$ cat src/rtl/mem_bus_pkg.sv
// Shared types for the memory bus arbiter.
// Reused by the CPU top level and the loader.
package mem_bus_pkg;

  localparam int DATA_W = 16;
  localparam int ADDR_W = 16;

  typedef enum logic [1:0] {
    IDLE,
    BUSY,
    DONE
  } state_t;

  typedef enum logic {
    OWN_M0,
    OWN_M1
  } owner_t;

endpackage

$ cat src/rtl/mem_bus_arbiter_if.sv
// Master-side and memory-side bus signals of the arbiter.
// slave = arbiter view, master = requester/memory view.
interface mem_bus_arbiter_if;
  import mem_bus_pkg::*;

  logic              m0_req;
  logic              m0_we;
  logic [ADDR_W-1:0] m0_addr;
  logic [DATA_W-1:0] m0_wdata;
  logic              m0_done;

  logic              m1_req;
  logic              m1_we;
  logic [ADDR_W-1:0] m1_addr;
  logic [DATA_W-1:0] m1_wdata;
  logic              m1_done;

  logic [DATA_W-1:0] m_rdata;
  logic              m_err;

  logic [ADDR_W-1:0] mem_addr;
  logic [DATA_W-1:0] mem_wdata;
  logic              mem_w;
  logic              mem_req;
  logic              mem_ready;
  logic [DATA_W-1:0] mem_rdata;

  logic              timeout_err;

  modport slave (
    input  m0_req, m0_we, m0_addr, m0_wdata,
    input  m1_req, m1_we, m1_addr, m1_wdata,
    input  mem_ready, mem_rdata,
    output m0_done, m1_done, m_rdata, m_err,
    output mem_addr, mem_wdata, mem_w, mem_req,
    output timeout_err
  );

  modport master (
    output m0_req, m0_we, m0_addr, m0_wdata,
    output m1_req, m1_we, m1_addr, m1_wdata,
    output mem_ready, mem_rdata,
    input  m0_done, m1_done, m_rdata, m_err,
    input  mem_addr, mem_wdata, mem_w, mem_req,
    input  timeout_err
  );

endinterface

$ cat src/rtl/mem_bus_arbiter_rr_pick.sv
// Two-way grant selection for the memory arbiter.
// Round-robin on last grant, or fixed M0 priority.
module arb_rr_pick
  import mem_bus_pkg::*;
#(
  parameter bit FIXED_PRIO = 1'b0
) (
  input  logic   req0,
  input  logic   req1,
  input  owner_t last,
  output logic   any,
  output owner_t win
);

  // Winner: contested grant goes to the master not served last
  always_comb begin
    any = req0 | req1;
    win = OWN_M0;
    unique case (1'b1)
      req0 && req1:
        win = (FIXED_PRIO || last == OWN_M1)
            ? OWN_M0 : OWN_M1;
      req1 && !req0:
        win = OWN_M1;
      default:
        win = OWN_M0;
    endcase
  end

endmodule

$ cat src/rtl/mem_bus_arbiter.sv
// Shares one memory port between CPU (M0) and loader (M1).
// One registered transaction per grant, with a watchdog.
module mem_bus_arbiter
  import mem_bus_pkg::*;
#(
  parameter int              FIXED_PRIO = 0,
  parameter int              TIMEOUT    = 255,
  parameter logic [DATA_W-1:0] ERR_DATA = 16'hFFFF
) (
  input logic clk,
  input logic rst_n,
  mem_bus_arbiter_if.slave bus
);

  localparam logic [15:0] TO_LIM = TIMEOUT[15:0];

  state_t            state;
  owner_t            owner;
  owner_t            last;
  logic [15:0]       cnt;
  logic              we_q;
  logic [ADDR_W-1:0] addr_q;
  logic [DATA_W-1:0] wdata_q;
  logic [DATA_W-1:0] rdata_q;
  logic              req_q;
  logic              w_q;
  logic              err_q;
  logic              terr_q;
  logic              done0_q;
  logic              done1_q;

  logic              any;
  owner_t            win;
  logic [15:0]       cnt_inc;
  logic              hit_to;

  arb_rr_pick #(
    .FIXED_PRIO (FIXED_PRIO != 0)
  ) u_pick (
    .req0 (bus.m0_req),
    .req1 (bus.m1_req),
    .last (last),
    .any  (any),
    .win  (win)
  );

  // Saturating watchdog step and abort test
  always_comb begin
    cnt_inc = (cnt == 16'hFFFF) ? cnt : cnt + 16'd1;
    hit_to  = (cnt_inc >= TO_LIM);
  end

  // Arbitration FSM, request latches and watchdog
  always_ff @(posedge clk or negedge rst_n) begin
    if (!rst_n) begin
      state   <= IDLE;
      owner   <= OWN_M0;
      last    <= OWN_M1;
      cnt     <= '0;
      we_q    <= 1'b0;
      addr_q  <= '0;
      wdata_q <= '0;
      rdata_q <= '0;
      req_q   <= 1'b0;
      w_q     <= 1'b0;
      err_q   <= 1'b0;
      terr_q  <= 1'b0;
      done0_q <= 1'b0;
      done1_q <= 1'b0;
    end else begin
      done0_q <= 1'b0;
      done1_q <= 1'b0;
      unique case (state)
        IDLE: begin
          if (any) begin
            owner <= win;
            last  <= win;
            cnt   <= '0;
            req_q <= 1'b1;
            state <= BUSY;
            if (win == OWN_M1) begin
              we_q    <= bus.m1_we;
              w_q     <= bus.m1_we;
              addr_q  <= bus.m1_addr;
              wdata_q <= bus.m1_wdata;
            end else begin
              we_q    <= bus.m0_we;
              w_q     <= bus.m0_we;
              addr_q  <= bus.m0_addr;
              wdata_q <= bus.m0_wdata;
            end
          end
        end
        BUSY: begin
          cnt <= cnt_inc;
          if (bus.mem_ready || hit_to) begin
            req_q   <= 1'b0;
            w_q     <= 1'b0;
            state   <= DONE;
            done0_q <= (owner == OWN_M0);
            done1_q <= (owner == OWN_M1);
            if (bus.mem_ready) begin
              err_q <= 1'b0;
              if (!we_q) rdata_q <= bus.mem_rdata;
            end else begin
              err_q  <= 1'b1;
              terr_q <= 1'b1;
              if (!we_q) rdata_q <= ERR_DATA;
            end
          end
        end
        DONE: begin
          cnt   <= '0;
          state <= IDLE;
        end
        default: state <= IDLE;
      endcase
    end
  end

  assign bus.mem_req     = req_q;
  assign bus.mem_w       = w_q;
  assign bus.mem_addr    = addr_q;
  assign bus.mem_wdata   = wdata_q;
  assign bus.m_rdata     = rdata_q;
  assign bus.m_err       = err_q;
  assign bus.timeout_err = terr_q;
  assign bus.m0_done     = done0_q;
  assign bus.m1_done     = done1_q;

endmodule

$ cat src/flat_wrapper.sv
// flat-port wrapper written by rule: the top's interface ports become plain ports
module mem_bus_arbiter_flat import mem_bus_pkg::*;
#(
  parameter int              FIXED_PRIO = 0,
  parameter int              TIMEOUT    = 255,
  parameter logic [DATA_W-1:0] ERR_DATA = 16'hFFFF
)
  (clk, rst_n, bus_m0_req, bus_m0_we, bus_m0_addr, bus_m0_wdata, bus_m1_req, bus_m1_we, bus_m1_addr, bus_m1_wdata, bus_mem_ready, bus_mem_rdata, bus_m0_done, bus_m1_done, bus_m_rdata, bus_m_err, bus_mem_addr, bus_mem_wdata, bus_mem_w, bus_mem_req, bus_timeout_err);
  mem_bus_arbiter_if bus_i ();
  input logic clk;
  input logic rst_n;
  input wire logic [$bits(bus_i.m0_req)-1:0] bus_m0_req;
  input wire logic [$bits(bus_i.m0_we)-1:0] bus_m0_we;
  input wire logic [$bits(bus_i.m0_addr)-1:0] bus_m0_addr;
  input wire logic [$bits(bus_i.m0_wdata)-1:0] bus_m0_wdata;
  input wire logic [$bits(bus_i.m1_req)-1:0] bus_m1_req;
  input wire logic [$bits(bus_i.m1_we)-1:0] bus_m1_we;
  input wire logic [$bits(bus_i.m1_addr)-1:0] bus_m1_addr;
  input wire logic [$bits(bus_i.m1_wdata)-1:0] bus_m1_wdata;
  input wire logic [$bits(bus_i.mem_ready)-1:0] bus_mem_ready;
  input wire logic [$bits(bus_i.mem_rdata)-1:0] bus_mem_rdata;
  output wire logic [$bits(bus_i.m0_done)-1:0] bus_m0_done;
  output wire logic [$bits(bus_i.m1_done)-1:0] bus_m1_done;
  output wire logic [$bits(bus_i.m_rdata)-1:0] bus_m_rdata;
  output wire logic [$bits(bus_i.m_err)-1:0] bus_m_err;
  output wire logic [$bits(bus_i.mem_addr)-1:0] bus_mem_addr;
  output wire logic [$bits(bus_i.mem_wdata)-1:0] bus_mem_wdata;
  output wire logic [$bits(bus_i.mem_w)-1:0] bus_mem_w;
  output wire logic [$bits(bus_i.mem_req)-1:0] bus_mem_req;
  output wire logic [$bits(bus_i.timeout_err)-1:0] bus_timeout_err;
  assign bus_i.m0_req = bus_m0_req;
  assign bus_i.m0_we = bus_m0_we;
  assign bus_i.m0_addr = bus_m0_addr;
  assign bus_i.m0_wdata = bus_m0_wdata;
  assign bus_i.m1_req = bus_m1_req;
  assign bus_i.m1_we = bus_m1_we;
  assign bus_i.m1_addr = bus_m1_addr;
  assign bus_i.m1_wdata = bus_m1_wdata;
  assign bus_i.mem_ready = bus_mem_ready;
  assign bus_i.mem_rdata = bus_mem_rdata;
  assign bus_m0_done = bus_i.m0_done;
  assign bus_m1_done = bus_i.m1_done;
  assign bus_m_rdata = bus_i.m_rdata;
  assign bus_m_err = bus_i.m_err;
  assign bus_mem_addr = bus_i.mem_addr;
  assign bus_mem_wdata = bus_i.mem_wdata;
  assign bus_mem_w = bus_i.mem_w;
  assign bus_mem_req = bus_i.mem_req;
  assign bus_timeout_err = bus_i.timeout_err;
  mem_bus_arbiter #(.FIXED_PRIO(FIXED_PRIO), .TIMEOUT(TIMEOUT), .ERR_DATA(ERR_DATA)) u_core (.clk(clk), .rst_n(rst_n), .bus(bus_i));
endmodule
$ cat config.mk
export PLATFORM = ihp-sg13g2
export DESIGN_NAME = mem_bus_arbiter_flat
export DESIGN_NICKNAME = d
export VERILOG_FILES = /design/src/rtl/mem_bus_pkg.sv /design/src/rtl/mem_bus_arbiter_if.sv /design/src/rtl/mem_bus_arbiter_rr_pick.sv /design/src/rtl/mem_bus_arbiter.sv /design/src/flat_wrapper.sv
export SDC_FILE = /design/constraint.sdc
export NUM_CORES = 1
export LEC_CHECK = 0
export BUFFER_PORTS_ARGS = -buffer_cell sg13g2_buf_2
export CAP_MARGIN = 5
export CORE_MARGIN = 24
export CORE_UTILIZATION = 46
export DETAILED_ROUTE_END_ITERATION = 8
export GPL_ROUTABILITY_DRIVEN = 0
export PLACE_DENSITY = 0.75
export SETUP_SLACK_MARGIN = 0.02
export SYNTH_ARGS = -nofsm -noshare
export SYNTH_HDL_FRONTEND = slang
export SYNTH_SLANG_ARGS = --single-unit
$ cat constraint.sdc
create_clock -name clk -period 3 [get_ports clk]
set_input_delay 0.3 -clock clk [delete_from_list [all_inputs] [get_ports clk]]
set_output_delay 0.3 -clock clk [all_outputs]
set_load 0.01 [all_outputs]
### After elaboration in Yosys (flattened, before gate mapping)

Index checks and enable logic that the tools add are counted.
Widths: inputs -> output; s select.

* bitwise operators: 4
* reductions and logical operators: 14
* add/subtract/negate cells: 1
* mux-type cells: 24
* magnitude comparators: 1
* equality and inequality tests: 5

Operators with widths (number)
* $mux 16: 7
* $pmux 16 s3: 1
* $add 16x1->16 const B: 1
* $eq 16x16->1 const B: 1
* $ge 16x8->1 const B: 1
* $mux 1: 10
* $reduce_and 3->1: 3
* $reduce_and 2->1: 4
* $pmux 1 s2: 3
* $mux 2: 2
* $ne 2x1->1 const B: 2
* $pmux 2 s2: 1
* $not 1->1: 3
* $reduce_bool 3->1: 1
* $eq 2x1->1 const B: 1
* $eq 2x2->1 const B: 1
* $logic_and 1x1->1: 2
* $logic_not 2->1: 1
* $reduce_bool 2->1: 1
* $logic_not 1->1: 1
* $logic_or 1x1->1: 1
* $or 1x1->1: 1

* register bits: 75
* bits of input ports: 87
* word-level logic and storage cells: 63

### Logic depth before layout (Yosys ltp)

Gate-level depths: netlist of the first run.

* depth in word-level cells: 6
* mapped depth: 7

### Modules after synthesis

From an unflattened synthesis of the first run, not the netlist that was laid out.

* cell total of the unflattened synthesis: 407
* area total of the unflattened synthesis: 6565.6 sq um

Modules (own cells, without submodules)
* mem_bus_arbiter: times used 1, cells an instance 404, sequential area each 3674.2 sq um, area an instance 6542.0 sq um
* arb_rr_pick: times used 1, cells an instance 3, sequential area each 0.0 sq um, area an instance 23.6 sq um

### Worst setup path before layout of the first run

Ideal clock, no wire load.

* path type: in2reg
* start point: in bus_m0_req
* end point: reg u_core.addr_q[10] (netlist: u_core.bus.mem_addr[10])
* stages: 6
* library setup time: 122 ps
* arrival: 1094 ps
* path slack: 1785 ps
* cells stage by stage: inv_1 o21ai_1 buf_1 buf_1 mux2_1 mux2_1

* cells in the longest elaborated chain, start to end: 4

Ends and longest elaborated chain
* start: declaration: RTL line flat_wrapper.sv:12 `input wire logic [$bits(bus_i.m0_req)-1:0] bus_m0_req;`
* $logic_not 1->1: RTL line mem_bus_arbiter_rr_pick.sv:23 `req1 && !req0:`
* $logic_and 1x1->1: RTL line mem_bus_arbiter_rr_pick.sv:23
* $pmux 1 s2: RTL line mem_bus_arbiter_rr_pick.sv:19 `unique case (1'b1)`
* $mux 16: RTL line mem_bus_arbiter.sv:81 `if (win == OWN_M1) begin`
* end signal: assignment: RTL line mem_bus_arbiter.sv:84 `addr_q <= bus.m1_addr;`
* end signal: assignment: RTL line mem_bus_arbiter.sv:89 `addr_q <= bus.m0_addr;`
* end: declaration: RTL line mem_bus_arbiter.sv:22 `logic [ADDR_W-1:0] addr_q;`

Parallel ways exist; a longest one is shown, timed or not.
A chain may end at the register's enable or synchronous reset.

### Worst setup path after layout of the first run

* start point: reg u_core.last
* end point: reg u_core.addr_q[12] (netlist: u_core.bus.mem_addr[12])

* cells in the longest elaborated chain, start to end: 3

Ends and longest elaborated chain
* start: declaration: RTL line mem_bus_arbiter.sv:19 `owner_t last;`
* start signal: assignment: RTL line mem_bus_arbiter.sv:77 `last <= win;`
* $mux 1: RTL line mem_bus_arbiter_rr_pick.sv:22 `? OWN_M0 : OWN_M1;`
* $pmux 1 s2: RTL line mem_bus_arbiter_rr_pick.sv:19
* $mux 16: RTL line mem_bus_arbiter.sv:81

No other way between the ends.

==> insert_results.sql, run 1 <==
INSERT INTO impl_metrics (metric_group, metric, value, unit) VALUES
('floorplan', 'die-height', '167.6', 'um'),
('outcome', 'violations', 'max-fanout violations', ''),
('synth', 'distinct_cell_type_count_of_the_synthesized_netlist', '26', ''),
('power', 'cellInternalPower', '2.791', 'mW'),
('clock_network', 'number_of_buffers_inserted_by_hold_repair_at_cts', '0', ''),
('timing', 'post-route-period-util', '49.95', '%'),
('timing', 'worstMarginPinSlew', '398.0', 'ps'),
('power', 'cellLeakagePower', '383.7', 'nW'),
('power', 'switching_share', '23.74', '%'),
('floorplan', 'floorplan.io_pins', '141', ''),
('finish', 'flow.area_growth_from_synthesis', '26.56', '%'),
('route', 'via_count', '3012', ''),
('synth', 'yosys_warnings', '1', ''),
('clock_network', 'cts.root.buffer_cell', 'sg13g2_buf_4', ''),
('clock_network', 'cts_buffers', '17', ''),
('timing', 'max_clock_freq', '0.6674', 'GHz'),
('timing', 'grt_setup_unrepaired', 'false', ''),
('grt', 'globalRouteTotalUtil', '7.149', '%'),
('power', 'power.net_switching', '0.8689', 'mW'),
('timing', 'maxSlewHeadroom', '84.13', '%'),
('place', 'place_worst_setup_slack', '1289', 'ps'),
('critical_path', 'highest_net_fanout_along_the_worst_path', '8', ''),
('floorplan', 'well_tap_count', '0', ''),
('worst_hold_path', 'min_path_type', 'primary input to flip-flop', ''),
('finish', 'design.final.nets', '593', ''),
('grt', 'grt.metal2_usage', '16.46', '%'),
('synth', 'synth_seq_area_share', '55.85', '%'),
('critical_path', 'critical_path.endpoint_type', 'flip-flop', ''),
('clock_network', 'cts.path.max_buffers', '2', ''),
('clock_network', 'clkTransAtPathRegs', '30', 'ps'),
('critical_path', 'setup.reg_to_reg.worst_slack', '1500', 'ps'),
('clock_network', 'worst_skew_pair_latency', '330', 'ps'),
('floorplan', 'floorplan.die.width', '167.6', 'um'),
('grt', 'grt_antenna_before_repair', '0', ''),
('floorplan', 'die_area', '0.02809', 'mm^2'),
('timing', 'number_of_max_fanout_violations_in_the_final_report', '1', ''),
('synth', 'post_synthesis_mean_instance_area', '19.46', 'um^2'),
('critical_path', 'rr_startpoint', 'u_core.last', ''),
('timing', 'fin_setup_tns', '0', 'ps'),
('floorplan', 'initial_core_util', '48.54', '%'),
('route', 'drt_drc_violations_left', '0', ''),
('clock_network', 'cts_max_level', '4', ''),
('job', 'timing.max_cap.violations', '0', ''),
('power', 'peakVddDrop', '0.006567', 'V'),
('clock_network', 'cts_post_setup_buffers_inserted', '0', ''),
('timing', 'layout_setup_ws', '1502', 'ps'),
('power', 'clock_power_share', '18.1', '%'),
('critical_path', 'worst_endpoint_required_time', '3210', 'ps'),
('worst_hold_path', 'beginning_of_the_worst_hold_path', 'bus_mem_ready', ''),
('route', 'final_antenna_net_count', '0', ''),
('finish', 'commonest_non_fill_non_tap_cell_in_the_layout', 'sg13g2_buf_2', ''),
('grt', 'grt_overflow', '0', ''),
('finish', 'antennaDiodeCount', '0', ''),
('power', 'power.density', '439.6', 'mW/mm^2'),
('grt', 'grtUsagemetal4', '0.09507', '%'),
('route', 'viasPerCell', '5.917', ''),
('critical_path', 'setup.worst_path.class', 'flip-flop to flip-flop', ''),
('timing', 'drv_slew', '0', ''),
('critical_path', 'worst_setup_path_start_kind', 'flip-flop', ''),
('outcome', 'result_of_the_run', 'complete, but fails checks', ''),
('critical_path', 'worst_ep_arrival_time', '1710', 'ps'),
('place', 'post_detailed_placement_half_perimeter_wirelength', '12.25', 'mm'),
('floorplan', 'placeableCoreArea', '0.01355', 'mm^2'),
('critical_path', 'ff2ff_path_depth', '5', ''),
('synth', 'post_synthesis_cell_area', '0.006579', 'mm^2'),
('synth', 'cells_after_synth', '338', ''),
('place', 'dpl_cell_area', '0.007907', 'mm^2'),
('floorplan', 'rows', '30', ''),
('finish', 'drive_above_1_share', '31.24', '%'),
('finish', 'fin_cells', '509', ''),
('route', 'dr.pass1.iters', '4', '');
-- worst max-delay path by stage --
stage	from	endpoint	cells after the start
4_1_cts	u_core.last	u_core.bus.mem_addr[11]	5
5_1_grt	u_core.last	u_core.bus.mem_addr[12]	5
6_report	u_core.last	u_core.bus.mem_addr[12]	5
3_3_place_gp	bus_m0_req	u_core.bus.mem_addr[6]	7
3_5_place_dp	bus_m0_req	u_core.bus.mem_addr[11]	7
2_1_floorplan	bus_m0_req	u_core.bus.mem_addr[10]	6
-- synthesized netlist by cell type --
cell type | count | share of area, %
sg13g2_nor2_1 | 15 | 1.7
sg13g2_or3_1 | 1 | 0.19
sg13g2_nand2b_1 | 2 | 0.28
sg13g2_or4_2 | 1 | 0.25
sg13g2_a21oi_1 | 6 | 0.83
sg13g2_a21o_1 | 2 | 0.39
sg13g2_nor4_2 | 1 | 0.33
sg13g2_nand2_1 | 8 | 0.88
sg13g2_a221oi_1 | 3 | 0.66
sg13g2_and2_1 | 2 | 0.28
sg13g2_and4_1 | 3 | 0.66
sg13g2_a22oi_1 | 21 | 3.5
sg13g2_and3_1 | 4 | 0.77
sg13g2_mux2_1 | 67 | 18
sg13g2_nand4_1 | 7 | 1.2
sg13g2_buf_2 | 4 | 0.55
sg13g2_nand3_1 | 19 | 2.6
sg13g2_inv_1 | 46 | 3.8
sg13g2_nor2b_1 | 3 | 0.41
sg13g2_dfrbpq_1 | 75 | 56
sg13g2_nor3_1 | 4 | 0.55
sg13g2_nand3b_1 | 2 | 0.39
sg13g2_o21ai_1 | 19 | 2.6
sg13g2_buf_1 | 15 | 1.7
sg13g2_or2_1 | 2 | 0.28
sg13g2_nor4_1 | 6 | 0.99
-- power groups by stage --
stage / registers [mW] / clock network (mW) / logic, mW
6_report: 2.01 / 0.662 / 0.990
3_5_place_dp: 2.02 / 0 / 1.01
3_3_place_gp: 2.02 / 0 / 0.985
5_1_grt: 2.05 / 0.719 / 1.08
4_1_cts: 2.01 / 0.675 / 1.01
2_1_floorplan: 2.06 / 0 / 0.506
-- state kept, by name, summed over array words and instances (netlist names) --
signal / flops
u_core.we_q: 1
u_core.last: 1
u_core.bus.m1_done: 1
u_core.state: 2
u_core.bus.m0_done: 1
u_core.bus.m_err: 1
u_core.bus.mem_addr: 16
u_core.cnt: 16
u_core.bus.mem_wdata: 16
u_core.bus.timeout_err: 1
u_core.bus.m_rdata: 16
u_core.owner: 1
u_core.bus.mem_w: 1
u_core.bus.mem_req: 1
-- logic make-up after synthesis --
family	synth area share (%)
flip-flops	55.85
multiplexers	18.48
AND/OR/NAND/NOR	11.69
AO/OA/AOI/OAI	7.959
buffers and inverters	6.013
-- layer usage --
layer,share of wire [%],routed length [um]
Metal4,2.7,404
Metal5,0,0
Metal3,49,7362
Metal2,48,7247
-- worst max-delay path: stages, from the launching register on --
cell and delay [ps]:
sg13g2_dfrbpq_1 190, sg13g2_o21ai_1 320, sg13g2_buf_1 280, sg13g2_buf_1 260, sg13g2_mux2_1 220, sg13g2_mux2_1 110
-- final cells by class --
cell class	count	area, um^2
clock buffers	17	391.9
clock inverters	5	27.22
fillers	690	5227
inverters	46	250.4
multi-input cells	198	2509
flip-flops and latches	75	3674
repair buffers	168	1473
-- metrics by stage --
stage / total power, mW / hold WS, ps / utilization (%)
after global routing: 3.849 / 112.8 / 61.43
after detailed placement: 3.027 / 266.3 / 58.34
final: 3.660 / 135.1 / 61.43
after CTS: 3.694 / 122.8 / 61.43
after floorplan: 2.562 / 245.2 / -
after global placement: 3.000 / 256.6 / 58.34
No activity file was read; power rests on OpenSTA's default activity.
==> inputs of run 2 (changes only) <==
- PLACE_DENSITY: 0.75 -> 0.78
- clock period: 3 -> 1.32 ns (I/O delays scaled with it)
==> insert_results.sql, run 2 (synthesis results as in run 1) <==
INSERT INTO impl_metrics (metric_group, metric, value, unit) VALUES
('outcome', 'result_of_the_run', 'complete, but fails checks', ''),
('outcome', 'violations', 'max-fanout violations', ''),
('route', 'metal3_wirelength', '7.685', 'mm'),
('floorplan', 'die_area', '0.02809', 'mm^2'),
('finish', 'n_fill_cell', '643', ''),
('floorplan', 'floorplan.io_pins', '141', ''),
('route', 'routed-wl-metal4', '398', 'um'),
('power', 'power.density', '957.6', 'mW/mm^2'),
('power', 'peakVddDrop', '0.008733', 'V'),
('place', 'post_detailed_placement_half_perimeter_wirelength', '12.49', 'mm'),
('timing', 'fin_setup_tns', '0', 'ps'),
('critical_path', 'worst_ep_arrival_time', '1400', 'ps'),
('critical_path', 'worst_setup_path_start_kind', 'flip-flop', ''),
('grt', 'grt_antenna_before_repair', '0', ''),
('power', 'power.net_switching', '2.044', 'mW'),
('clock_network', 'cts.path.max_buffers', '2', ''),
('power', 'cellInternalPower', '6.426', 'mW'),
('timing', 'final_hold_viol_count', '0', ''),
('floorplan', 'placeableCoreArea', '0.01355', 'mm^2'),
('grt', 'globalRouteTotalUtil', '7.472', '%'),
('clock_network', 'cts_max_level', '4', ''),
('clock_network', 'clkTransAtPathRegs', '30', 'ps'),
('clock_network', 'cts_tree', 'built', ''),
('place', 'dpl.cell_count', '506', ''),
('finish', 'commonest_non_fill_non_tap_cell_in_the_layout', 'sg13g2_buf_2', ''),
('route', 'wl', '15.80', 'mm'),
('critical_path', 'cp_num_buf_inv', '3', ''),
('critical_path', 'cp_slowest_cell', 'sg13g2_dfrbpq_1', ''),
('timing', 'maxSlewHeadroom', '89.17', '%'),
('clock_network', 'cts_buffers', '17', ''),
('clock_network', 'clkSinkCount', '75', ''),
('critical_path', 'crit_path_cell_trace', 'nand3_1, buf_4, nor4_2, buf_1, nand3_1, buf_2, o21ai_1', ''),
('finish', 'layout_common_cells', 'sg13g2_buf_2 (153), sg13g2_dfrbpq_1 (75), sg13g2_mux2_1 (67)', ''),
('power', 'cellLeakagePower', '359.6', 'nW'),
('route', 'drt_iter0_markers', '169', ''),
('grt', 'grt_pass1_wl', '23.82', 'mm'),
('critical_path', 'highest_net_fanout_along_the_worst_path', '8', ''),
('timing', 'max_clock_freq', '0.8264', 'GHz'),
('timing', 'post-route-period-util', '91.67', '%'),
('finish', 'antennaDiodeCount', '0', ''),
('finish', 'design.final.nets', '636', ''),
('critical_path', 'worst_path_dominant_cell_family', 'simple AND/OR/NAND/NOR gates', ''),
('route', 'viasPerCell', '5.900', ''),
('finish', 'flow.area_growth_from_synthesis', '34.45', '%'),
('timing', 'setup_viol', '0', ''),
('grt', 'grt_overflow', '0', ''),
('critical_path', 'largest_stage_delay_on_the_critical_path', '240', 'ps'),
('floorplan', 'well_tap_count', '0', ''),
('floorplan', 'die-height', '167.6', 'um'),
('worst_hold_path', 'min_path_type', 'primary input to flip-flop', ''),
('finish', 'drive_above_1_share', '31.88', '%'),
('route', 'dr.pass1.iters', '4', ''),
('timing', 'drv_slew', '0', ''),
('timing', 'grt_setup_unrepaired', 'false', ''),
('grt', 'first_global_vias', '3487', ''),
('power', 'report.power.total', '8.471', 'mW'),
('clock_network', 'cts.root.buffer_cell', 'sg13g2_buf_4', ''),
('route', 'final_antenna_net_count', '0', ''),
('critical_path', 'worst_endpoint_required_time', '1510', 'ps'),
('power', 'combinationalPowerShare', '28.5', '%'),
('timing', 'worstMarginPinSlew', '271.5', 'ps'),
('critical_path', 'critical_path.endpoint_type', 'flip-flop', ''),
('power', 'clock_power_share', '17.8', '%'),
('job', 'timing.max_cap.violations', '0', ''),
('route', 'via_count', '3257', ''),
('route', 'drt_drc_violations_left', '0', ''),
('floorplan', 'floorplan.die.width', '167.6', 'um'),
('critical_path', 'setup.worst_path.class', 'flip-flop to flip-flop', ''),
('power', 'seq_power_share', '53.7', '%'),
('clock_network', 'worst_skew_pair_latency', '330', 'ps'),
('power', 'switching_share', '24.14', '%'),
('timing', 'number_of_max_fanout_violations_in_the_final_report', '1', ''),
('critical_path', 'timing.critical_path.mode_cell', 'sg13g2_nand3_1', ''),
('route', 'routedWlPerCell', '28.63', 'um'),
('floorplan', 'rows', '30', ''),
('place', 'numPortBuffers', '140', ''),
('timing', 'finClkSkew', '3.005', 'ps'),
('grt', 'grt_start_max_net_pins', '17', ''),
('route', 'dr.max_layer_used', 'Metal4', ''),
('floorplan', 'initial_core_util', '48.54', '%'),
('finish', 'fin_cells', '552', ''),
('timing', 'finalWorstPathRequiredPeriod', '1210', 'ps'),
('route', 'detail_route.wirelength.metal2', '7.719', 'mm');
## run 2: final timing paths
kind                            cells after the start       startpoint  slack [ps]                 endpoint
worst min register to register                      1     u_core.owner         280       u_core.bus.m0_done
worst max register to register                      7    u_core.cnt[3]         110            u_core.cnt[8]
max in group asynchronous                           3            rst_n         820    u_core.bus.m_rdata[0]
min in group asynchronous                           2            rst_n         130           u_core.cnt[15]
worst min-delay path                                3  bus_m0_wdata[7]          80  u_core.bus.mem_wdata[7]
worst max-delay path                                7    u_core.cnt[3]         110            u_core.cnt[8]
## run 2: through the flow
| step | cell area, um^2 | hold slack, ps | util (%) | worst slack (ps) |
|---|---|---|---|---|
| 2_1_floorplan | 6579 | 213.4 | - | 153.6 |
| 3_3_place_gp | 8063 | 258.3 | 59.49 | 116.9 |
| 3_5_place_dp | 8063 | 273.0 | 59.49 | 6.903 |
| 4_1_cts | 8751 | 1.940 | 64.56 | 29.96 |
| 5_1_grt | 8845 | 66.28 | 65.26 | 17.84 |
| 6_report | 8845 | 81.81 | 65.26 | 110.0 |
## run 2: layout make-up
cell class              count  area (um^2)  area share (%)
flip-flops and latches     75         3674           41.54
multi-input cells         198         2524           28.53
repair buffers            211         1978           22.36
clock buffers              17        391.9           4.431
inverters                  46        250.4           2.831
clock inverters             5        27.22          0.3077
## run 2: worst register-to-register path: cells and delay by family (launching register included)
kind	cells	stage delay (ps)
simple gates	3	410
flops	1	240
compound gates	1	60
buf+inv	3	380
## run 2: metal layers
metal / GRT usage, % / up-vias
Metal5: 0 / -
Metal3: 13.19 / 72
Metal4: 0 / 0
Metal1: - / 1675
Metal2: 17.07 / 1510
## run 2: power by group through the flow
stage	registers, mW	logic, mW	clock network, mW
global placement	4.55	2.33	0
finish	4.55	2.41	1.51
floorplan	4.67	1.15	0
global route	4.62	2.65	1.63
detailed placement	4.56	2.40	0
CTS	4.55	2.41	1.54
## run 2: repair_timing
item | CTS | global route
pin swaps | 0 | 4
setup buffers | 0 | 7
hold endpoints to repair | 16 | 1
hold buffers | 16 | 1
setup endpoints to repair | 4 | 15
gates resized for setup | 1 | 3
==> inputs of run 3 (changes only) <==
- MAX_ROUTING_LAYER: unset -> Metal4
- SYNTH_HIERARCHICAL: unset -> 1
==> insert_results.sql, run 3 <==
INSERT INTO impl_metrics (metric_group, metric, value, unit) VALUES
('outcome', 'result_of_the_run', 'complete, but fails checks', ''),
('outcome', 'violations', 'max-fanout violations', ''),
('finish', 'total_area_of_multi_input_combinational_cells', '0.002493', 'mm^2'),
('finish', 'commonest_non_fill_non_tap_cell_in_the_layout', 'sg13g2_buf_2', ''),
('critical_path', 'worst_ep_arrival_time', '1500', 'ps'),
('timing', 'number_of_max_fanout_violations_in_the_final_report', '1', ''),
('place', 'dpl.cell_count', '583', ''),
('critical_path', 'r2r_end', 'u_core/cnt[2]', ''),
('critical_path', 'worst_path_dominant_cell_family', 'simple AND/OR/NAND/NOR gates', ''),
('synth', 'synthDominantCellAreaShare', '55.96', '%'),
('floorplan', 'initial_core_util', '48.64', '%'),
('power', 'cellLeakagePower', '344.4', 'nW'),
('power', 'peakVddDrop', '0.01173', 'V'),
('timing', 'drv_slew', '0', ''),
('grt', 'grt_start_max_net_pins', '17', ''),
('grt', 'grt_overflow', '0', ''),
('worst_hold_path', 'hold_path_end', 'u_core/bus.mem_addr[5]', ''),
('clock_network', 'cts.path.max_buffers', '2', ''),
('timing', 'finClkSkew', '4.429', 'ps'),
('clock_network', 'clkSinkCount', '75', ''),
('route', 'via_count', '3599', ''),
('clock_network', 'cts_tree', 'built', ''),
('grt', 'globalRouteTotalUtil', '10.63', '%'),
('route', 'drt_drc_violations_left', '0', ''),
('critical_path', 'cp.depth', '6', ''),
('grt', 'first_global_vias', '3647', ''),
('floorplan', 'floorplan.die.width', '167.5', 'um'),
('finish', 'flow.area_growth_from_synthesis', '37.52', '%'),
('clock_network', 'clkTransAtPathRegs', '30', 'ps'),
('critical_path', 'rr_startpoint', 'u_core/cnt[11]', ''),
('synth', 'yosys_register_bits', '75', ''),
('worst_hold_path', 'min_path_cells', '3', ''),
('critical_path', 'worst_endpoint_required_time', '1530', 'ps'),
('timing', 'worstMarginPinSlew', '241.2', 'ps'),
('floorplan', 'rows', '30', ''),
('timing', 'setup_viol', '0', ''),
('power', 'power.net_switching', '2.119', 'mW'),
('floorplan', 'well_tap_count', '0', ''),
('route', 'viasPerCell', '5.677', ''),
('finish', 'final-seq-area', '0.003678', 'mm^2'),
('timing', 'post-route-period-util', '98.07', '%'),
('floorplan', 'floorplan.io_pins', '141', ''),
('synth', 'yosys_warnings', '5', ''),
('finish', 'layout_common_cells', 'sg13g2_buf_2 (151), sg13g2_dfrbpq_1 (73), sg13g2_o21ai_1 (54)', ''),
('synth', 'distinct_cell_type_count_of_the_synthesized_netlist', '25', ''),
('timing', 'final_hold_viol_count', '0', ''),
('critical_path', 'setup.worst_path.class', 'flip-flop to flip-flop', ''),
('route', 'dr.pass1.iters', '4', ''),
('finish', 'n_fill_cell', '666', ''),
('floorplan', 'die-height', '167.5', 'um'),
('finish', 'design.final.nets', '718', ''),
('synth', 'synth.top_cells.by_count', 'sg13g2_dfrbpq_1 (75), sg13g2_o21ai_1 (54), sg13g2_a21oi_1 (49)', ''),
('finish', 'fin_cells', '634', ''),
('route', 'final_antenna_net_count', '0', ''),
('route', 'wl', '16.39', 'mm'),
('power', 'clock_power_share', '18.2', '%'),
('synth', 'synth.area.top_cells', 'sg13g2_dfrbpq_1 (56%), sg13g2_o21ai_1 (7.5%), sg13g2_a21oi_1 (6.8%)', ''),
('clock_network', 'cts_buffers', '17', ''),
('critical_path', 'largest_stage_delay_on_the_critical_path', '260', 'ps'),
('power', 'switching_share', '25.67', '%'),
('floorplan', 'placeableCoreArea', '0.01350', 'mm^2'),
('place', 'numPortBuffers', '140', ''),
('floorplan', 'die_area', '0.02805', 'mm^2'),
('job', 'timing.max_cap.violations', '0', ''),
('critical_path', 'ff2ff_path_depth', '6', ''),
('clock_network', 'cts.root.buffer_cell', 'sg13g2_buf_4', ''),
('synth', 'yosys_most_used_dff', 'sg13g2_dfrbpq_1', ''),
('synth', 'post_synthesis_mean_instance_area', '16.13', 'um^2'),
('timing', 'max_clock_freq', '0.7725', 'GHz'),
('place', 'post_detailed_placement_half_perimeter_wirelength', '12.93', 'mm'),
('critical_path', 'critical_path.endpoint_type', 'flip-flop', ''),
('finish', 'utilization', '66.90', '%'),
('clock_network', 'cts_max_level', '4', ''),
('power', 'cellInternalPower', '6.137', 'mW'),
('finish', 'antennaDiodeCount', '0', ''),
('route', 'drt_iter0_markers', '208', ''),
('worst_hold_path', 'beginning_of_the_worst_hold_path', 'bus_m1_addr[5]', ''),
('synth', 'synthMostInstantiatedCell', 'sg13g2_dfrbpq_1', ''),
('synth', 'post_synthesis_cell_area', '0.006566', 'mm^2'),
('route', 'routedWlPerCell', '25.85', 'um'),
('timing', 'finalWorstPathRequiredPeriod', '1295', 'ps'),
('critical_path', 'worst_setup_path_start_kind', 'flip-flop', ''),
('power', 'combinationalPowerShare', '27.5', '%'),
('critical_path', 'crit_path_cell_trace', 'nand4_1, or4_1, or2_2, buf_4, o21ai_1, a21o_1', ''),
('synth', 'cells_after_synth', '407', ''),
('critical_path', 'highest_net_fanout_along_the_worst_path', '6', ''),
('critical_path', 'cp_num_buf_inv', '1', ''),
('critical_path', 'setup.reg_to_reg.worst_slack', '30', 'ps'),
('timing', 'worst_hold_slack', '17.98', 'ps'),
('grt', 'grt_pass1_wl', '24.22', 'mm'),
('clock_network', 'worst_skew_pair_latency', '330', 'ps'),
('timing', 'maxSlewHeadroom', '90.38', '%'),
('critical_path', 'cp_slowest_cell', 'sg13g2_or4_1', ''),
('power', 'seq_power_share', '54.3', '%'),
('synth', 'synth_seq_area_share', '55.96', '%'),
('synth', 'synth_top_area_cell', 'sg13g2_dfrbpq_1', ''),
('worst_hold_path', 'min_path_type', 'primary input to flip-flop', ''),
('finish', 'drive_above_1_share', '28.86', '%'),
('grt', 'grt_antenna_before_repair', '0', ''),
('synth', 'syn-num-nets', '494', ''),
('power', 'power.density', '914.3', 'mW/mm^2');
==> run 3: cell count changes after synthesis, moves of 9 or more <==
| cell | change |
|---|---|
| sg13g2_nand2_1 | +36 |
| sg13g2_nor2b_1 | +31 |
| sg13g2_a21oi_1 | +43 |
| sg13g2_nand3_1 | -13 |
| sg13g2_mux2_1 | -64 |
| sg13g2_a21o_1 | +9 |
| sg13g2_o21ai_1 | +35 |
==> run 3: area by class of cell <==
class / instances / share of cell area (%)
timing repair buffer: 230 / 24.55
multi-input combinational: 266 / 27.61
clock buffer: 17 / 4.340
sequential: 75 / 40.73
inverter: 41 / 2.471
clock inverter: 5 / 0.3014
==> run 3: worst min-delay path: cells and delay by family <==
family / cells / cell delay, ps
buffers and inverters: 1 / 60
AOI/OAI and AO/OA: 2 / 120
==> run 3: what timing repair did <==
action | CTS | global route
endpoints found under the setup margin | 1 | 25
pin swaps | 0 | 7
hold endpoints to repair | 16 | 6
resized for setup | 1 | 7
setup buffers | 0 | 7
hold buffers | 16 | 6
==> run 3: worst max-delay path by stage <==
stage,end,slack (ps),from
2_1_floorplan,u_core/cnt[2],180,u_core/cnt[2]
6_report,u_core/cnt[2],30,u_core/cnt[11]
3_3_place_gp,u_core/cnt[11],110,u_core/cnt[6]
5_1_grt,u_core/cnt[4],-9,u_core/cnt[11]
3_5_place_dp,u_core/cnt[11],4,u_core/cnt[7]
4_1_cts,u_core/bus.m_rdata[6],50,u_core/cnt[6]
==> run 3: per-stage QoR <==
stage	setup TNS [ps]	total power [mW]	instance area (um^2)	worst slack, ps
after floorplan	0	5.568	6566	175.8
after global placement	0	6.654	8150	114.2
after detailed placement	0	6.738	8150	3.772
after CTS	0	8.284	8842	51.16
after global routing	-16.54	8.703	9030	-9.316
final	0	8.257	9030	25.45
==> run 3: logic make-up (layout without fill, tap and decap cells) <==
kind of cell / count (synthesis) / count (layout) / share of synthesized area, %
compound gates: 133 / 133 / 19.50
buf+inv: 66 / 293 / 6.439
flops: 75 / 75 / 55.96
mux: 3 / 3 / 0.8290
simple gates: 130 / 130 / 17.27
==> run 3: metal layers <==
layer | vias to the layer above | wire length [um] | global-route usage [%] | part of all wire (%)
Metal1 | 1886 | - | - | -
Metal2 | 1602 | 8386 | 19.05 | 51
Metal3 | 111 | 7384 | 12.27 | 45
Metal4 | 0 | 614 | 0.1109 | 3.7
Metal5 | - | 0 | - | 0
==> run 3: power groups by stage <==
stage	combinational [mW]	sequential, mW	clock [mW]
after global placement	2.17	4.48	0
after CTS	2.26	4.48	1.54
after detailed placement	2.24	4.50	0
after floorplan	0.974	4.59	0
after global routing	2.53	4.55	1.63
final	2.27	4.48	1.50
